Note: the PDK is modified. The flow below ran on ASAP7 with modified .lib files, in which the cells' delays, pin capacitances and power were randomly rescaled. The results are therefore not those of the original ASAP7. The other PDK files (.lef, .gds, wire RC) are unchanged.

[config.mk]
export PLATFORM = asap7
export DESIGN_NAME = afu_tlx_cmd_responder_flat
export DESIGN_NICKNAME = d
export VERILOG_FILES = /design/src/rtl/afu_tlx_cmd_responder_if.sv /design/src/rtl/afu_tlx_cmd_responder.sv /design/src/flat_wrapper.sv
export SDC_FILE = /design/constraint.sdc
export NUM_CORES = 1
export LEC_CHECK = 0
export ABC_CLOCK_PERIOD_IN_PS = 980
export BUFFER_PORTS_ARGS = -buffer_cell BUFx2_ASAP7_75t_R
export CAP_MARGIN = 25
export CORE_MARGIN = 1
export CORE_UTILIZATION = 63
export CORNER = TC
export DETAILED_ROUTE_END_ITERATION = 10
export PLACE_DENSITY = 0.86
export SLEW_MARGIN = 20
export SYNTH_ARGS = -nofsm -noshare
export SYNTH_HDL_FRONTEND = slang
export SYNTH_SLANG_ARGS = --single-unit
export TC_NLDM_LIB_FILES = /design/modified/asap7sc7p5t_AO_RVT_TT_nldm_211120.lib /design/modified/asap7sc7p5t_INVBUF_RVT_TT_nldm_220122.lib /design/modified/asap7sc7p5t_OA_RVT_TT_nldm_211120.lib /design/modified/asap7sc7p5t_SIMPLE_RVT_TT_nldm_211120.lib /design/modified/asap7sc7p5t_SEQ_RVT_TT_nldm_220123.lib
[constraint.sdc]
# times in ps, capacitances in fF
create_clock -name ha_pclock -period 980 [get_ports ha_pclock]
set_input_delay 49 -clock ha_pclock [delete_from_list [all_inputs] [get_ports ha_pclock]]
set_output_delay 49 -clock ha_pclock [all_outputs]
set_load 1 [all_outputs]
[src/rtl/afu_tlx_cmd_responder_if.sv]
// TLX <-> AFU command/response bus: commands and response credits flow in,
// responses, command credits and the initial credit advertisement flow out.
interface afu_tlx_cmd_responder_if;
    logic        tlx_afu_cmd_valid;
    logic [7:0]  tlx_afu_cmd_opcode;
    logic [15:0] tlx_afu_cmd_capptag;
    logic [1:0]  tlx_afu_cmd_dl;
    logic        tlx_afu_resp_credit;
    logic [6:0]  afu_tlx_cmd_initial_credit;
    logic        afu_tlx_cmd_credit;
    logic        afu_tlx_resp_valid;
    logic [7:0]  afu_tlx_resp_opcode;
    logic [15:0] afu_tlx_resp_capptag;
    logic [1:0]  afu_tlx_resp_dl;
    logic [3:0]  afu_tlx_resp_code;

    // TLX side drives commands and returns response credits
    modport master (
        output tlx_afu_cmd_valid, tlx_afu_cmd_opcode, tlx_afu_cmd_capptag,
               tlx_afu_cmd_dl, tlx_afu_resp_credit,
        input  afu_tlx_cmd_initial_credit, afu_tlx_cmd_credit, afu_tlx_resp_valid,
               afu_tlx_resp_opcode, afu_tlx_resp_capptag, afu_tlx_resp_dl,
               afu_tlx_resp_code
    );

    modport slave (
        input  tlx_afu_cmd_valid, tlx_afu_cmd_opcode, tlx_afu_cmd_capptag,
               tlx_afu_cmd_dl, tlx_afu_resp_credit,
        output afu_tlx_cmd_initial_credit, afu_tlx_cmd_credit, afu_tlx_resp_valid,
               afu_tlx_resp_opcode, afu_tlx_resp_capptag, afu_tlx_resp_dl,
               afu_tlx_resp_code
    );
endinterface

[src/rtl/afu_tlx_cmd_responder.sv]
// Queues TLX commands in a credit-sized FIFO and answers them in order, one per
// cycle, as long as AFU->TLX response credits remain.
module afu_tlx_cmd_responder #(
    parameter int CMD_DEPTH    = 4,
    parameter int RESP_CREDITS = 8
) (
    input  logic                   ha_pclock,
    input  logic                   ha_preset,
    afu_tlx_cmd_responder_if.slave tlx,
    output logic                   protocol_error
);

    localparam int PTR_W = (CMD_DEPTH > 1) ? $clog2(CMD_DEPTH) : 1;
    localparam int CNT_W = $clog2(CMD_DEPTH + 1);
    localparam int CRD_W = $clog2(RESP_CREDITS + 1);
    localparam logic [PTR_W-1:0] LAST_PTR = PTR_W'(CMD_DEPTH - 1);
    localparam logic [CNT_W-1:0] FULL_CNT = CNT_W'(CMD_DEPTH);
    localparam logic [CRD_W-1:0] MAX_CRD  = CRD_W'(RESP_CREDITS);

    typedef struct packed {
        logic [7:0]  opcode;
        logic [15:0] capptag;
        logic [1:0]  dl;
    } cmdEntry_t;

    cmdEntry_t        fifoMem [CMD_DEPTH];
    cmdEntry_t        headEntry;
    logic [PTR_W-1:0] wrPtr;
    logic [PTR_W-1:0] rdPtr;
    logic [CNT_W-1:0] cmdCount;
    logic [CRD_W-1:0] respCredits;
    logic             doPush;
    logic             doPop;
    logic             dropCmd;
    logic             creditOverflow;
    logic [11:0]      mappedResp;

    logic             respVld_p1;
    logic             cmdCredit_p1;
    logic [7:0]       respOpcode_p1;
    logic [15:0]      respCapptag_p1;
    logic [1:0]       respDl_p1;
    logic [3:0]       respCode_p1;

    // Returns {response opcode, fail code}
    function automatic logic [11:0] mapResp(input logic [7:0] cmdOpcode);
        case (cmdOpcode)
            8'h20:   return {8'h01, 4'h0};
            8'h81:   return {8'h04, 4'h0};
            default: return {8'h05, 4'hE};
        endcase
    endfunction

    function automatic logic [PTR_W-1:0] nextPtr(input logic [PTR_W-1:0] ptr);
        return (ptr == LAST_PTR) ? '0 : ptr + 1'b1;
    endfunction

    // Acceptance looks only at start-of-cycle occupancy, so a same-cycle pop
    // never rescues a command that arrives to a full FIFO.
    assign doPush         = tlx.tlx_afu_cmd_valid && (cmdCount != FULL_CNT);
    assign dropCmd        = tlx.tlx_afu_cmd_valid && (cmdCount == FULL_CNT);
    assign doPop          = (cmdCount != '0) && (respCredits != '0);
    assign creditOverflow = tlx.tlx_afu_resp_credit && !doPop && (respCredits == MAX_CRD);
    assign headEntry      = fifoMem[rdPtr];
    assign mappedResp     = mapResp(headEntry.opcode);

    always_ff @(posedge ha_pclock) begin
        if (doPush) begin
            fifoMem[wrPtr] <= '{opcode:  tlx.tlx_afu_cmd_opcode,
                                capptag: tlx.tlx_afu_cmd_capptag,
                                dl:      tlx.tlx_afu_cmd_dl};
        end
    end

    // p0 -> p1: FIFO head is popped and the response registered in one step
    always_ff @(posedge ha_pclock) begin
        if (ha_preset) begin
            wrPtr          <= '0;
            rdPtr          <= '0;
            cmdCount       <= '0;
            respCredits    <= MAX_CRD;
            protocol_error <= 1'b0;
            respVld_p1     <= 1'b0;
            cmdCredit_p1   <= 1'b0;
            respOpcode_p1  <= '0;
            respCapptag_p1 <= '0;
            respDl_p1      <= '0;
            respCode_p1    <= '0;
        end else begin
            if (doPush) wrPtr <= nextPtr(wrPtr);
            if (doPop)  rdPtr <= nextPtr(rdPtr);
            case ({doPush, doPop})
                2'b10:   cmdCount <= cmdCount + 1'b1;
                2'b01:   cmdCount <= cmdCount - 1'b1;
                default: ;
            endcase
            case ({doPop, tlx.tlx_afu_resp_credit})
                2'b10:   respCredits <= respCredits - 1'b1;
                2'b01:   if (respCredits != MAX_CRD) respCredits <= respCredits + 1'b1;
                default: ;
            endcase
            if (dropCmd || creditOverflow) protocol_error <= 1'b1;
            respVld_p1   <= doPop;
            cmdCredit_p1 <= doPop;
            if (doPop) begin
                respOpcode_p1  <= mappedResp[11:4];
                respCode_p1    <= mappedResp[3:0];
                respCapptag_p1 <= headEntry.capptag;
                respDl_p1      <= headEntry.dl;
            end
        end
    end

    assign tlx.afu_tlx_cmd_initial_credit = 7'(CMD_DEPTH);
    assign tlx.afu_tlx_cmd_credit         = cmdCredit_p1;
    assign tlx.afu_tlx_resp_valid         = respVld_p1;
    assign tlx.afu_tlx_resp_opcode        = respOpcode_p1;
    assign tlx.afu_tlx_resp_capptag       = respCapptag_p1;
    assign tlx.afu_tlx_resp_dl            = respDl_p1;
    assign tlx.afu_tlx_resp_code          = respCode_p1;

endmodule

[src/flat_wrapper.sv]
// flat-port wrapper written by rule: the top's interface ports become plain ports
module afu_tlx_cmd_responder_flat 
#(
    parameter int CMD_DEPTH    = 4,
    parameter int RESP_CREDITS = 8
)
  (ha_pclock, ha_preset, protocol_error, tlx_tlx_afu_cmd_valid, tlx_tlx_afu_cmd_opcode, tlx_tlx_afu_cmd_capptag, tlx_tlx_afu_cmd_dl, tlx_tlx_afu_resp_credit, tlx_afu_tlx_cmd_initial_credit, tlx_afu_tlx_cmd_credit, tlx_afu_tlx_resp_valid, tlx_afu_tlx_resp_opcode, tlx_afu_tlx_resp_capptag, tlx_afu_tlx_resp_dl, tlx_afu_tlx_resp_code);
  afu_tlx_cmd_responder_if tlx_i ();
  input  logic ha_pclock;
  input  logic ha_preset;
  output logic protocol_error;
  input wire logic [$bits(tlx_i.tlx_afu_cmd_valid)-1:0] tlx_tlx_afu_cmd_valid;
  input wire logic [$bits(tlx_i.tlx_afu_cmd_opcode)-1:0] tlx_tlx_afu_cmd_opcode;
  input wire logic [$bits(tlx_i.tlx_afu_cmd_capptag)-1:0] tlx_tlx_afu_cmd_capptag;
  input wire logic [$bits(tlx_i.tlx_afu_cmd_dl)-1:0] tlx_tlx_afu_cmd_dl;
  input wire logic [$bits(tlx_i.tlx_afu_resp_credit)-1:0] tlx_tlx_afu_resp_credit;
  output wire logic [$bits(tlx_i.afu_tlx_cmd_initial_credit)-1:0] tlx_afu_tlx_cmd_initial_credit;
  output wire logic [$bits(tlx_i.afu_tlx_cmd_credit)-1:0] tlx_afu_tlx_cmd_credit;
  output wire logic [$bits(tlx_i.afu_tlx_resp_valid)-1:0] tlx_afu_tlx_resp_valid;
  output wire logic [$bits(tlx_i.afu_tlx_resp_opcode)-1:0] tlx_afu_tlx_resp_opcode;
  output wire logic [$bits(tlx_i.afu_tlx_resp_capptag)-1:0] tlx_afu_tlx_resp_capptag;
  output wire logic [$bits(tlx_i.afu_tlx_resp_dl)-1:0] tlx_afu_tlx_resp_dl;
  output wire logic [$bits(tlx_i.afu_tlx_resp_code)-1:0] tlx_afu_tlx_resp_code;
  assign tlx_i.tlx_afu_cmd_valid = tlx_tlx_afu_cmd_valid;
  assign tlx_i.tlx_afu_cmd_opcode = tlx_tlx_afu_cmd_opcode;
  assign tlx_i.tlx_afu_cmd_capptag = tlx_tlx_afu_cmd_capptag;
  assign tlx_i.tlx_afu_cmd_dl = tlx_tlx_afu_cmd_dl;
  assign tlx_i.tlx_afu_resp_credit = tlx_tlx_afu_resp_credit;
  assign tlx_afu_tlx_cmd_initial_credit = tlx_i.afu_tlx_cmd_initial_credit;
  assign tlx_afu_tlx_cmd_credit = tlx_i.afu_tlx_cmd_credit;
  assign tlx_afu_tlx_resp_valid = tlx_i.afu_tlx_resp_valid;
  assign tlx_afu_tlx_resp_opcode = tlx_i.afu_tlx_resp_opcode;
  assign tlx_afu_tlx_resp_capptag = tlx_i.afu_tlx_resp_capptag;
  assign tlx_afu_tlx_resp_dl = tlx_i.afu_tlx_resp_dl;
  assign tlx_afu_tlx_resp_code = tlx_i.afu_tlx_resp_code;
  afu_tlx_cmd_responder #(.CMD_DEPTH(CMD_DEPTH), .RESP_CREDITS(RESP_CREDITS)) u_core (.ha_pclock(ha_pclock), .ha_preset(ha_preset), .tlx(tlx_i), .protocol_error(protocol_error));
endmodule
[asap7_excerpts/config.mk]
# From asap7/config.mk (excerpt)
# The design's config.mk overrides what is set with ?=.
export DONT_USE_CELLS          = *x1p*_ASAP7* *xp*_ASAP7*
export DONT_USE_CELLS          += SDF* ICG*
export MIN_ROUTING_LAYER       ?= M2
export MIN_CLK_ROUTING_LAYER   ?= M4
export MAX_ROUTING_LAYER       ?= M7
[asap7_excerpts/tech.lef]
# From asap7/lef/asap7_tech_1x_201209.lef (excerpt)
LAYER M2
  TYPE ROUTING ;
  DIRECTION HORIZONTAL ;
  WIDTH 0.018 ;
  PITCH 0.045 0.036 ;
END M2
LAYER M3
  TYPE ROUTING ;
  DIRECTION VERTICAL ;
  PITCH 0.036 ;
  WIDTH 0.018 ;
END M3
LAYER M4
  TYPE ROUTING ;
  DIRECTION HORIZONTAL ;
  PITCH 0.048 ;
  WIDTH 0.024 ;
END M4
LAYER M5
  TYPE ROUTING ;
  DIRECTION VERTICAL ;
  PITCH 0.048 ;
  WIDTH 0.024 ;
END M5
LAYER M6
  TYPE ROUTING ;
  DIRECTION HORIZONTAL ;
  PITCH 0.064 ;
  WIDTH 0.032 ;
END M6
LAYER M7
  TYPE ROUTING ;
  DIRECTION VERTICAL ;
  PITCH 0.064 ;
  WIDTH 0.032 ;
  TYPE ROUTING ;
  DIRECTION VERTICAL ;
END M7
# From asap7/lef/asap7sc7p5t_28_R_1x_220121a.lef (excerpt)
SITE asap7sc7p5t
  CLASS CORE ;
  SIZE 0.054 BY 0.270 ;
END asap7sc7p5t
[asap7_excerpts/setRC.tcl]
# From asap7/setRC.tcl (excerpt)
# Resistance in kohm and capacitance in fF, per um of wire. Final timing uses extracted values instead.
set_layer_rc -layer M2 -resistance 4.62311E-02 -capacitance 1.84542E-01
set_layer_rc -layer M3 -resistance 3.63251E-02 -capacitance 1.53955E-01
set_layer_rc -layer M4 -resistance 2.03083E-02 -capacitance 1.89434E-01
set_layer_rc -layer M5 -resistance 1.93005E-02 -capacitance 1.71593E-01
set_layer_rc -layer M6 -resistance 1.18619E-02 -capacitance 1.76146E-01
set_layer_rc -layer M7 -resistance 1.25311E-02 -capacitance 1.47030E-01
set_wire_rc -signal -resistance 3.23151E-02 -capacitance 1.73323E-01
set_wire_rc -clock -resistance 5.13971E-02 -capacitance 1.44549E-01
[asap7_excerpts/modified/cells.lib]
/* modified .lib (not the original values) */
/* An excerpt, not the whole library; the values are the modified ones that the flow read. Cells:
   for some kinds of gate, the type with the most total area after synthesis. Some cells of the
   worst setup path after synthesis are included. Some of that path's arcs have their delay table,
   with only the index points near the path's slews and loads. Of an arc's conditions, only those
   that set its delay on the path are kept. Further tables are examples, with their first few index
   points only. Units and nominal conditions, the same in each file, are given once. Other cells,
   attributes and tables are omitted. */
/* /design/modified/asap7sc7p5t_AO_RVT_TT_nldm_211120.lib (modified) */
library (asap7sc7p5t_AO_RVT_TT_nldm_211120) {
  delay_model : table_lookup;
  capacitive_load_unit (1,ff);
  leakage_power_unit : "1pW";
  time_unit : "1ps";
  voltage_unit : "1V";
  nom_voltage : 0.7;
  lu_table_template (delay_template_7x7_x1) {
    variable_1 : input_net_transition;
    variable_2 : total_output_net_capacitance;
  }
  power_lut_template (power_template_7x7_x1) {
    variable_1 : input_transition_time;
    variable_2 : total_output_net_capacitance;
  }
  cell (AO21x2_ASAP7_75t_R) {
    area : 0.10206;
    leakage_power () {
      value : 340.877;
    }
    pin (Y) {
      direction : output;
      function : "(A1 * A2) + (B)";
      timing () {
        related_pin : "A1";
        timing_sense : positive_unate;
        timing_type : combinational;
        cell_rise (delay_template_7x7_x1) {
          index_1 ("5, 10, 20");
          index_2 ("1.44, 2.88, 5.76");
          values ( \
            "32.2519, 38.071, 48.174", \
            "34.0739, 39.8828, 49.9869", \
            "37.6161, 43.3959, 53.489" \
          );
        }
      }
      internal_power () {
        related_pin : "B";
        when : "(!A1 * !A2)";
        rise_power (power_template_7x7_x1) {
          index_1 ("5, 10, 20");
          index_2 ("1.44, 2.88");
          values ( \
            "0.206176, 0.21644", \
            "0.201779, 0.211563", \
            "0.194505, 0.201137" \
          );
        }
      }
    }
    pin (A1) {
      direction : input;
      capacitance : 0.728804;
      rise_capacitance : 0.728804;
      fall_capacitance : 0.718883;
    }
    pin (A2) {
      direction : input;
      capacitance : 0.749058;
      rise_capacitance : 0.749058;
      fall_capacitance : 0.748531;
    }
    pin (B) {
      direction : input;
      capacitance : 0.749904;
      rise_capacitance : 0.74042;
      fall_capacitance : 0.749904;
    }
  }
}
/* /design/modified/asap7sc7p5t_INVBUF_RVT_TT_nldm_220122.lib (modified) */
library (asap7sc7p5t_INVBUF_RVT_TT_nldm_211120) {
  lu_table_template (delay_template_7x7_x1) {
    variable_1 : input_net_transition;
    variable_2 : total_output_net_capacitance;
  }
  cell (BUFx12f_ASAP7_75t_R) {
    area : 0.26244;
    leakage_power () {
      value : 982.254;
    }
    pin (Y) {
      direction : output;
      function : "A";
    }
    pin (A) {
      direction : input;
      capacitance : 2.85831;
      rise_capacitance : 2.85831;
      fall_capacitance : 2.85652;
    }
  }
  cell (BUFx3_ASAP7_75t_R) {
    area : 0.08748;
    pin (Y) {
      direction : output;
      function : "A";
      timing () {
        related_pin : "A";
        timing_sense : positive_unate;
        timing_type : combinational;
        cell_rise (delay_template_7x7_x1) {
          index_1 ("20, 40");
          index_2 ("1.44, 2.88, 5.76");
          values ( \
            "38.3507, 42.8087, 50.6867", \
            "48.1789, 52.7697, 60.7795" \
          );
        }
      }
    }
    pin (A) {
      direction : input;
      capacitance : 0.7681;
      rise_capacitance : 0.7681;
      fall_capacitance : 0.768071;
    }
  }
  cell (INVx1_ASAP7_75t_R) {
    area : 0.04374;
    leakage_power () {
      value : 53.7167;
    }
    pin (Y) {
      direction : output;
      function : "!A";
      timing () {
        related_pin : "A";
        timing_sense : negative_unate;
        timing_type : combinational;
        cell_fall (delay_template_7x7_x1) {
          index_1 ("40, 80");
          index_2 ("0.72, 1.44, 2.88");
          values ( \
            "26.0072, 34.9323, 48.1831", \
            "34.0207, 46.4871, 65.0653" \
          );
        }
      }
    }
    pin (A) {
      direction : input;
      capacitance : 0.725316;
      rise_capacitance : 0.725316;
      fall_capacitance : 0.724987;
    }
  }
}
/* /design/modified/asap7sc7p5t_OA_RVT_TT_nldm_211120.lib (modified) */
library (asap7sc7p5t_OA_RVT_TT_nldm_211120) {
  lu_table_template (delay_template_7x7_x1) {
    variable_1 : input_net_transition;
    variable_2 : total_output_net_capacitance;
  }
  cell (OA211x2_ASAP7_75t_R) {
    area : 0.11664;
    leakage_power () {
      value : 250.345;
    }
    pin (Y) {
      direction : output;
      function : "(A1 * B * C) + (A2 * B * C)";
    }
    pin (A1) {
      direction : input;
      capacitance : 0.483211;
      rise_capacitance : 0.478292;
      fall_capacitance : 0.483211;
    }
    pin (A2) {
      direction : input;
      capacitance : 0.511739;
      rise_capacitance : 0.511484;
      fall_capacitance : 0.511739;
    }
    pin (B) {
      direction : input;
      capacitance : 0.389874;
      rise_capacitance : 0.389874;
      fall_capacitance : 0.383674;
    }
    pin (C) {
      direction : input;
      capacitance : 0.400409;
      rise_capacitance : 0.400409;
      fall_capacitance : 0.391897;
    }
  }
  cell (OAI21x1_ASAP7_75t_R) {
    area : 0.11664;
    pin (Y) {
      direction : output;
      function : "(!A1 * !A2) + (!B)";
      timing () {
        related_pin : "B";
        timing_sense : negative_unate;
        timing_type : combinational;
        when : "(!A1 * A2)";
        cell_rise (delay_template_7x7_x1) {
          index_1 ("40, 80");
          index_2 ("0.72, 1.44");
          values ( \
            "14.9886, 18.5247", \
            "20.0481, 24.9631" \
          );
        }
      }
    }
    pin (A1) {
      direction : input;
      capacitance : 1.10128;
      rise_capacitance : 1.10128;
      fall_capacitance : 1.08608;
    }
    pin (A2) {
      direction : input;
      capacitance : 0.942972;
      rise_capacitance : 0.942972;
      fall_capacitance : 0.942898;
    }
    pin (B) {
      direction : input;
      capacitance : 1.23818;
      rise_capacitance : 1.23606;
      fall_capacitance : 1.23818;
    }
  }
}
/* /design/modified/asap7sc7p5t_SIMPLE_RVT_TT_nldm_211120.lib (modified) */
library (asap7sc7p5t_SIMPLE_RVT_TT_nldm_211120) {
  lu_table_template (delay_template_7x7_x1) {
    variable_1 : input_net_transition;
    variable_2 : total_output_net_capacitance;
  }
  power_lut_template (power_template_7x7_x1) {
    variable_1 : input_transition_time;
    variable_2 : total_output_net_capacitance;
  }
  cell (AND2x2_ASAP7_75t_R) {
    area : 0.08748;
    leakage_power () {
      value : 166.262;
    }
    pin (Y) {
      direction : output;
      function : "(A * B)";
      timing () {
        related_pin : "B";
        timing_sense : positive_unate;
        timing_type : combinational;
        cell_rise (delay_template_7x7_x1) {
          index_1 ("5, 10, 20, 40");
          index_2 ("1.44, 2.88, 5.76");
          values ( \
            "24.4281, 28.9796, 36.9087", \
            "26.5129, 31.0557, 38.9566", \
            "30.3535, 34.8628, 42.7871", \
            "36.7739, 41.3934, 49.4089" \
          );
        }
      }
    }
    pin (A) {
      direction : input;
      capacitance : 0.449493;
      rise_capacitance : 0.449493;
      fall_capacitance : 0.437196;
    }
    pin (B) {
      direction : input;
      capacitance : 0.489479;
      rise_capacitance : 0.489203;
      fall_capacitance : 0.489479;
    }
  }
  cell (FAx1_ASAP7_75t_R) {
    area : 0.20412;
    leakage_power () {
      value : 409.525;
    }
    pin (CON) {
      direction : output;
      function : "(!A * !B) + (!A * !CI) + (!B * !CI)";
      timing () {
        related_pin : "CI";
        timing_sense : negative_unate;
        timing_type : combinational;
        when : "(!A * B)";
        cell_rise (delay_template_7x7_x1) {
          index_1 ("20, 40");
          index_2 ("1.44, 2.88");
          values ( \
            "36.5183, 50.9011", \
            "44.8357, 59.2253" \
          );
        }
      }
    }
    pin (SN) {
      direction : output;
      function : "(A * B * !CI) + (A * !B * CI) + (!A * B * CI) + (!A * !B * !CI)";
    }
    pin (A) {
      direction : input;
      capacitance : 2.15581;
      rise_capacitance : 2.15148;
      fall_capacitance : 2.15581;
    }
    pin (B) {
      direction : input;
      capacitance : 2.35612;
      rise_capacitance : 2.35511;
      fall_capacitance : 2.35612;
    }
    pin (CI) {
      direction : input;
      capacitance : 1.76346;
      rise_capacitance : 1.76091;
      fall_capacitance : 1.76346;
    }
  }
  cell (NAND2x1_ASAP7_75t_R) {
    area : 0.08748;
    leakage_power () {
      value : 140.503;
    }
    pin (Y) {
      direction : output;
      function : "(!A) + (!B)";
      timing () {
        related_pin : "A";
        timing_sense : negative_unate;
        timing_type : combinational;
        cell_rise (delay_template_7x7_x1) {
          index_1 ("5, 10, 20");
          index_2 ("0.72, 1.44");
          values ( \
            "13.6978, 17.6105", \
            "15.9621, 20.0033", \
            "20.7909, 24.7559" \
          );
        }
      }
    }
    pin (A) {
      direction : input;
      capacitance : 0.970379;
      rise_capacitance : 0.970379;
      fall_capacitance : 0.934892;
    }
    pin (B) {
      direction : input;
      capacitance : 0.970524;
      rise_capacitance : 0.969066;
      fall_capacitance : 0.970524;
    }
  }
  cell (NOR2x1_ASAP7_75t_R) {
    area : 0.08748;
    leakage_power () {
      value : 165.767;
    }
    pin (Y) {
      direction : output;
      function : "(!A * !B)";
      timing () {
        related_pin : "A";
        timing_sense : negative_unate;
        timing_type : combinational;
        cell_rise (delay_template_7x7_x1) {
          index_1 ("5, 10, 20");
          index_2 ("0.72, 1.44");
          values ( \
            "10.1608, 13.2324", \
            "11.8069, 14.9027", \
            "14.4205, 17.8654" \
          );
        }
      }
      internal_power () {
        related_pin : "B";
        rise_power (power_template_7x7_x1) {
          index_1 ("5, 10, 20");
          index_2 ("0.72, 1.44");
          values ( \
            "0.260012, 0.265108", \
            "0.251769, 0.25961", \
            "0.246109, 0.250287" \
          );
        }
      }
    }
    pin (A) {
      direction : input;
      capacitance : 1.24169;
      rise_capacitance : 1.19504;
      fall_capacitance : 1.24169;
    }
    pin (B) {
      direction : input;
      capacitance : 1.2613;
      rise_capacitance : 1.2613;
      fall_capacitance : 1.25824;
    }
  }
  cell (OR3x1_ASAP7_75t_R) {
    area : 0.08748;
    leakage_power () {
      value : 196.585;
    }
    pin (Y) {
      direction : output;
      function : "(A) + (B) + (C)";
      timing () {
        related_pin : "A";
        timing_sense : positive_unate;
        timing_type : combinational;
        cell_rise (delay_template_7x7_x1) {
          index_1 ("5, 10");
          index_2 ("0.72, 1.44, 2.88");
          values ( \
            "15.5665, 19.147, 25.9514", \
            "17.5271, 21.1008, 27.916" \
          );
        }
      }
    }
    pin (A) {
      direction : input;
      capacitance : 0.703896;
      rise_capacitance : 0.703896;
      fall_capacitance : 0.7014;
    }
    pin (B) {
      direction : input;
      capacitance : 0.658144;
      rise_capacitance : 0.644674;
      fall_capacitance : 0.658144;
    }
    pin (C) {
      direction : input;
      capacitance : 0.658484;
      rise_capacitance : 0.643758;
      fall_capacitance : 0.658484;
    }
  }
  cell (TIEHIx1_ASAP7_75t_R) {
    area : 0.04374;
    leakage_power () {
      value : 1.73613;
    }
    pin (H) {
      direction : output;
      function : "1";
    }
  }
  cell (XNOR2x2_ASAP7_75t_R) {
    area : 0.16038;
    leakage_power () {
      value : 328.786;
    }
    pin (Y) {
      direction : output;
      function : "(A * B) + (!A * !B)";
      timing () {
        related_pin : "B";
        timing_sense : negative_unate;
        timing_type : combinational;
        when : "!A";
        cell_rise (delay_template_7x7_x1) {
          index_1 ("20, 40");
          index_2 ("1.44, 2.88, 5.76");
          values ( \
            "39.2666, 43.2329, 50.444", \
            "45.2028, 49.1654, 56.3736" \
          );
        }
      }
    }
    pin (A) {
      direction : input;
      capacitance : 1.36172;
      rise_capacitance : 1.35575;
      fall_capacitance : 1.36172;
    }
    pin (B) {
      direction : input;
      capacitance : 1.31649;
      rise_capacitance : 1.31649;
      fall_capacitance : 1.17008;
    }
  }
}
/* /design/modified/asap7sc7p5t_SEQ_RVT_TT_nldm_220123.lib (modified) */
library (asap7sc7p5t_SEQ_RVT_TT_nldm_220123) {
  lu_table_template (delay_template_7x7) {
    variable_1 : input_net_transition;
    variable_2 : total_output_net_capacitance;
  }
  power_lut_template (passive_power_template_7x1) {
    variable_1 : input_transition_time;
  }
  cell (DFFHQNx1_ASAP7_75t_R) {
    area : 0.2916;
    leakage_power () {
      value : 482.448;
    }
    pin (QN) {
      direction : output;
      function : "IQN";
      timing () {
        related_pin : "CLK";
        timing_sense : non_unate;
        timing_type : rising_edge;
        cell_rise (delay_template_7x7) {
          index_1 ("5, 10");
          index_2 ("5.76, 11.52, 23.04");
          values ( \
            "94.1732, 124.662, 183.553", \
            "96.4063, 126.895, 185.781" \
          );
        }
      }
    }
    pin (CLK) {
      direction : input;
      capacitance : 0.659883;
      rise_capacitance : 0.659509;
      fall_capacitance : 0.659883;
      internal_power () {
        when : "(!D * !QN)";
        fall_power (passive_power_template_7x1) {
          index_1 ("5, 10");
          values ( \
            "0.998476, 0.992505" \
          );
        }
      }
    }
    pin (D) {
      direction : input;
      capacitance : 0.776763;
      rise_capacitance : 0.776763;
      fall_capacitance : 0.772431;
    }
    ff (IQN,IQNN) {
      clocked_on : "CLK";
      next_state : "!D";
    }
  }
}
The following results are with the modified .lib, not the original.
After elaboration in Yosys (flattened, before gate mapping)
Memories as Yosys holds them, arrays and structs flattened. A register that Yosys moved wholly into a read port is not among the register bits.
Index checks and enable logic that the tools add are counted.
Widths: inputs -> output; s select.
Storage, ports and cells
  memories: 1
  output and inout port bits: 40
  logic and storage cells: 52
  memory bits (writable): 104
  bits in registers: 43
  bits of input ports: 30
Cells by class
  mux-type cells: 10
  add/subtract/negate cells: 6
  eq/ne operators: 13
  reductions and logical operators: 12
Memories
  u_core.fifoMem: depth 4, width 26, rd ports 1, clocked after memory_dff 1, wr ports 1, line afu_tlx_cmd_responder.sv:26  | cmdEntry_t fifoMem [CMD_DEPTH];
Operator list (number)
  $pmux 7 s2: 1
  $eq 2x2->1 const B: 4
  $eq 8x6->1 const B: 1
  $eq 8x8->1 const B: 1
  $mux 2: 4
  $pmux 4 s2: 1
  $pmux 3 s2: 1
  $logic_and 1x1->1: 5
  $add 2x1->2 const B: 2
  $add 4x1->4 const B: 1
  $eq 2x1->1 const B: 2
  $eq 4x4->1 const B: 1
  $mux 4: 1
  $ne 4x4->1 const B: 1
  $reduce_bool 2->1: 2
  $reduce_bool 4->1: 1
  $sub 4x1->4 const B: 1
  $add 3x1->3 const B: 1
  $eq 3x3->1 const B: 1
  $ne 3x3->1 const B: 1
  $reduce_bool 3->1: 1
  $sub 3x1->3 const B: 1
  $mux 1: 2
  $ne 2x1->1 const B: 1
  other kinds (3): 3

Depth between registers and ports, before layout
  word-level depth: 6
  depth in mapped cells: 9

Worst setup path after synthesis
Ideal clock, no wire load.
  path kind: reg2reg
  from: register u_core.respCredits[0]
  to: register u_core.respCredits[2]
  stages on the path, launching flop included: 10
  path slack: 547.7 ps
  data arrival time: 405.9 ps
  clock period less this slack: 432.3 ps
  library setup time: 26.4 ps
  path through: DFFHQNx1 > AND4x1 > BUFx3 > OAI21x1 > FAx1 > INVx1 > OAI21x1 > OAI22x1 > XNOR2x2 > AND2x2
On the way
  word-level cells in the longest chain between the ends: 5
  elaborated cells between the ends (all ways): 12
Ends and longest elaborated chain
  from (decl): line afu_tlx_cmd_responder.sv:31  | logic [CRD_W-1:0] respCredits;
  from (signal assigned): line afu_tlx_cmd_responder.sv:98  | 2'b10: respCredits <= respCredits - 1'b1;
  from (signal assigned): line afu_tlx_cmd_responder.sv:99  | 2'b01: if (respCredits != MAX_CRD) respCredits <= respCredits + 1'b1;
  parallel branches: the longest is 5 deep, another holds $add 4x1->4
Several ways; the timed one is not identified. The select of a mux whose other input is x is not followed.
A chain may end at the register's enable or synchronous reset.

Worst setup path after layout
  from: register u_core.cmdCount[1]
  to: memory u_core.fifoMem[3][5] (netlist name)
On the way
  word-level cells in the longest chain between the ends: 4
Ends and longest elaborated chain
  from (decl): line afu_tlx_cmd_responder.sv:30  | logic [CNT_W-1:0] cmdCount;
  from (signal assigned): line afu_tlx_cmd_responder.sv:93  | 2'b10: cmdCount <= cmdCount + 1'b1;
  from (signal assigned): line afu_tlx_cmd_responder.sv:94  | 2'b01: cmdCount <= cmdCount - 1'b1;
  $ne 3x3->1: line afu_tlx_cmd_responder.sv:60  | assign doPush = tlx.tlx_afu_cmd_valid && (cmdCount != FULL_CNT);
  $logic_and 1x1->1: line afu_tlx_cmd_responder.sv:60
  $mux 1: line afu_tlx_cmd_responder.sv:68  | if (doPush) begin
  $mux 1 (implied by the code): line afu_tlx_cmd_responder.sv:69  | fifoMem[wrPtr] <= '{opcode: tlx.tlx_afu_cmd_opcode,
  to (decl): line afu_tlx_cmd_responder.sv:26
Every way passes these cells.

Use of the excerpt's cells after synthesis
Cells by type
  DFFHQNx1: number 140, area 40.824 µm²
  AO21x2: number 96, area 9.798 µm²
  NOR2x1: number 110, area 9.623 µm²
  OA211x2: number 62, area 7.232 µm²
  BUFx12f: number 16, area 4.199 µm²
  NAND2x1: number 43, area 3.762 µm²
  INVx1: number 77, area 3.368 µm²
  OR3x1: number 24, area 2.100 µm²
  AND2x2: number 11, area 0.962 µm²
  XNOR2x2: number 6, area 0.962 µm²
  BUFx3: number 7, area 0.612 µm²
  OAI21x1: number 5, area 0.583 µm²
  FAx1: number 1, area 0.204 µm²
  TIEHIx1: number 1, area 0.044 µm²
  other types (27): number 95, area 9.914 µm²
  total: number 694, area 94.187 µm²

Worst setup path after synthesis, arc by arc
Ideal clock, no wire load.
Start of the path
  path kind: reg2reg
  launch clock arrival: 0.0 ps
Arcs
  DFFHQNx1: timing arc CLK -> QN, edge in and out rise -> rise, slew at the input 0.0 ps, fanout 7, output load 5.84 fF, cell delay 92.3 ps, arrival at the output 92.3 ps
  AND4x1: timing arc A -> Y, edge in and out rise -> rise, slew at the input 79.2 ps, fanout 1, output load 0.77 fF, cell delay 53.8 ps, arrival at the output 146.1 ps
  BUFx3: timing arc A -> Y, edge in and out rise -> rise, slew at the input 20.7 ps, fanout 7, output load 4.96 fF, cell delay 48.8 ps, arrival at the output 195.0 ps
  OAI21x1: timing arc A2 -> Y, edge in and out rise -> fall, slew at the input 35.5 ps, fanout 3, output load 3.52 fF, cell delay 25.7 ps, arrival at the output 220.7 ps
  FAx1: timing arc CI -> CON, edge in and out fall -> rise, slew at the input 36.4 ps, fanout 2, output load 1.69 fF, cell delay 45.9 ps, arrival at the output 266.6 ps
  INVx1: timing arc A -> Y, edge in and out rise -> fall, slew at the input 73.9 ps, fanout 1, output load 1.24 fF, cell delay 41.4 ps, arrival at the output 308.0 ps
  OAI21x1: timing arc B -> Y, edge in and out fall -> rise, slew at the input 47.2 ps, fanout 1, output load 0.97 fF, cell delay 17.2 ps, arrival at the output 325.2 ps
  OAI22x1: timing arc B1 -> Y, edge in and out rise -> fall, slew at the input 30.9 ps, fanout 1, output load 1.17 fF, cell delay 18.4 ps, arrival at the output 343.6 ps
  XNOR2x2: timing arc B -> Y, edge in and out fall -> rise, slew at the input 22.1 ps, fanout 1, output load 0.49 fF, cell delay 37.3 ps, arrival at the output 380.8 ps
  AND2x2: timing arc B -> Y, edge in and out rise -> rise, slew at the input 11.7 ps, fanout 1, output load 0.78 fF, cell delay 25.1 ps, arrival at the output 405.9 ps
At the end point
  data arrival time: 405.9 ps
  required time: 953.6 ps
  path slack: 547.7 ps

The following results are with the modified .lib, not the original.
==> impl_metrics.tcl <==
set metrics [dict create \
    startpoint "u_core.cmdCount[1]" \
    start_util 0.653 \
    ant_nets 0 \
    cts_root_buf "BUFx4" \
    numCtsBuffers 17 \
    rows 44 \
    status "finished, final reports clean" \
    seq_area_frac_synth 0.433 \
    cp.required_ps 1163 \
    synth-main-ff-cell "DFFHQNx1" \
    yosys_warnings 1 \
    reg2reg_slack_ps 342 \
    hold_violations 0 \
    die_x_um 14.2 \
    clk_latency_ps 189 \
    critPathBufInv 2 \
    synth_seq_cells 140 \
    portBuffers 55 \
    antennaDiodeCount 0 \
    rsz0062_at_grt "no" \
    path_max_fanout 32 \
    slew_headroom 0.246 \
    grt_pass1_vias 6012 \
    hpwlAfterDp_um 1040 \
    crit_slowest_cell "BUFx3" \
    ioPinCount 70 \
    final_nets 871 \
    power.density_nw_per_um2 10400 \
    slowest_delay_ps 165 \
    reg2reg_from "u_core.cmdCount[1]" \
    setup_tns_ps 0 \
    area_delta_synth_final_pct 13.2 \
    wire_per_inst_um 1.74 \
    post-route-period-util 0.651 \
    die_y_um 14.2 \
    place_congestion 0.535 \
    htreeDepth 4 \
    yosys.cell_types.count 41 \
    cts_tree "built" \
    viasPerCell 6.67 \
    crit_chain "NAND2x2 -> OA21x2 -> AND3x2 -> BUFx3 -> NOR2x1 -> AO21x2 -> BUFx2" \
    critPathTopFamily "buffers and inverters" \
    layout.filler_cells 673 \
    grt_max_degree 61 \
    max_cap_violations 0 \
    drtIter0Drc 167 \
    drive_gt1_frac 0.475 \
    worstMarginPinSlew_ps 241 \
    dieArea_um2 202 \
    min_from "ha_preset" \
    min-delay-path-class "primary input to register" \
    syn_area_um2 94.2 \
    async_reset_ff_frac 0 \
    grt.total_usage 0.105 \
    period_needed_ps 638 \
    cp-start-kind "register" \
    grt_overflow 0 \
    drc 0 \
    grt_pass1_wl_um 2700 \
    ir_worst_vdd_mv 2.89 \
    path_class "register to register" \
    p_leak_nw 151 \
    vias 6280 \
    fmax_ghz 1.57 \
    critPathArrivalTime_ps 822 \
    syn_area_per_cell_um2 0.136 \
    clk_pin_slew_ps 36 \
    drt_first_pass_iters 4 \
    skew_ps 12.3 \
    final_max_slew_viol_count 0 \
    power_w 0.00111 \
    post_cts_resized 0 \
    core-area_um2 144 \
    cts_setup_buffers 0 \
    end_kind "register" \
    wirelength_um 1640 \
    setup_viol 0 \
    clkSinkCount 140 \
    syn_inst 694 \
    clockBufferDepth 2 \
]
[routing by layer]
layer | GRT usage | routed length (um)
M5 | 0.0287 | 47
M3 | 0.212 | 799
M4 | 0.0357 | 172
M6 | 0 | 0
M2 | 0.233 | 615
M7 | 0 | 0
[final cells by class]
class                           instances  area, um2  share of cell area
Tap cell                               88       2.57              0.0241
Sequential cell                       140       40.9               0.383
Inverter                               79       3.50              0.0328
Tie cell                               14      0.612             0.00574
Clock buffer                           18       3.47              0.0325
Clock inverter                         14       1.15              0.0108
Multi-Input combinational cell        411       41.5               0.389
Timing Repair Buffer                  177       13.0               0.122
[worst min-delay path: cells and delay by family]
| kind | cells | cell delay, ps |
|---|---|---|
| buffers and inverters | 4 | 152 |
| AND/OR/NAND/NOR | 1 | 29 |
[cell families (layout without fill, tap and decap cells)]
group / after synthesis / in the layout / synth area share
simple gates: 210 / 210 / 0.200
compound gates: 194 / 194 / 0.228
buf+inv: 141 / 288 / 0.125
flops: 140 / 140 / 0.433
xor+xnor: 6 / 6 / 0.0102
other cells: 2 / 14 / 0.000929
fa+ha+maj: 1 / 1 / 0.00217
[power breakdown]
| part | internal (W) | switching, W |
|---|---|---|
| Combinational | 0.000220 | 0.000135 |
| Sequential | 0.000480 | 0.0000563 |
| Clock | 0.000130 | 0.0000877 |
[state kept, by name (all words and copies together), names as in the netlist, named ones only]
name and count:
u_core.wrPtr 2, u_core.respCredits 4, u_core.tlx.afu_tlx_resp_code 1, u_core.tlx.afu_tlx_resp_opcode 2
u_core.cmdCount 3, u_core.tlx.afu_tlx_resp_dl 2, u_core.tlx.afu_tlx_resp_valid 1, u_core.fifoMem 104
u_core.tlx.afu_tlx_resp_capptag 16, u_core.protocol_error 1, u_core.rdPtr 2
[per-stage QoR]
step / hold slack (ps) / setup slack, ps / area (um2) / util / cells
CTS: 0.525 / 359 / 107 / 0.738 / 940
global placement: 91.8 / 416 / 93.6 / 0.649 / 794
floorplan: 58.0 / 548 / 94.7 / - / 706
detailed placement: 93.1 / 408 / 93.6 / 0.649 / 794
global route: 19.1 / 326 / 107 / 0.739 / 941
finish: 19.9 / 342 / 107 / 0.739 / 941
[worst paths after layout]
check	end	cells past startpoint
worst max register to register	u_core.fifoMem[3][5]	7
worst min register to register	register	2
worst min-delay path	register	5
worst max-delay path	u_core.fifoMem[3][5]	7
[cell usage after synthesis (all sizes together) (2+ instances only)]
cell type  count  area [um2]
OA211         62        7.23
OAI21          5       0.583
AO21         108        10.8
NOR2         110        9.62
AND3          10       0.933
OR5            2       0.262
OR3           24        2.10
DFFHQN       140        40.8
BUF           62        8.28
AOI221         3       0.612
NAND2         44        3.91
OA21           6       0.612
AND5           5       0.583
AND2          11       0.962
AOI211         2       0.350
XNOR2          6       0.962
INV           79        3.50
[cell usage in the layout, fill, tap and decap left out, types with 2 or more instances in the layout]
cell | Yosys | routed
BUFx4 | 0 | 2
XNOR2x2 | 6 | 6
INVx1 | 77 | 77
TIELOx1 | 1 | 13
NOR2x1 | 110 | 110
BUFx10 | 0 | 16
INVx2 | 1 | 3
AO21x2 | 96 | 96
AND2x2 | 11 | 11
OR5x2 | 2 | 2
NAND2x1 | 43 | 43
DFFHQNx1 | 140 | 139
AND3x2 | 4 | 4
INVx5 | 0 | 2
BUFx3 | 7 | 7
OA211x2 | 62 | 62
BUFx2 | 30 | 170
OR3x1 | 24 | 24
AOI211x1 | 2 | 2
AOI221x1 | 3 | 3
AND3x1 | 6 | 6
AND5x1 | 5 | 5
OAI21x1 | 5 | 5
INVx3 | 1 | 6
OA21x2 | 6 | 6
AO21x1 | 12 | 12
INVx4 | 0 | 4
[what timing repair did]
item                                   in CTS  in global routing
hold buffers                              114                  1
endpoints found under the hold margin     120                  1
setup endpoints to repair                   0                  0
(Power assumes the default switching activity.)
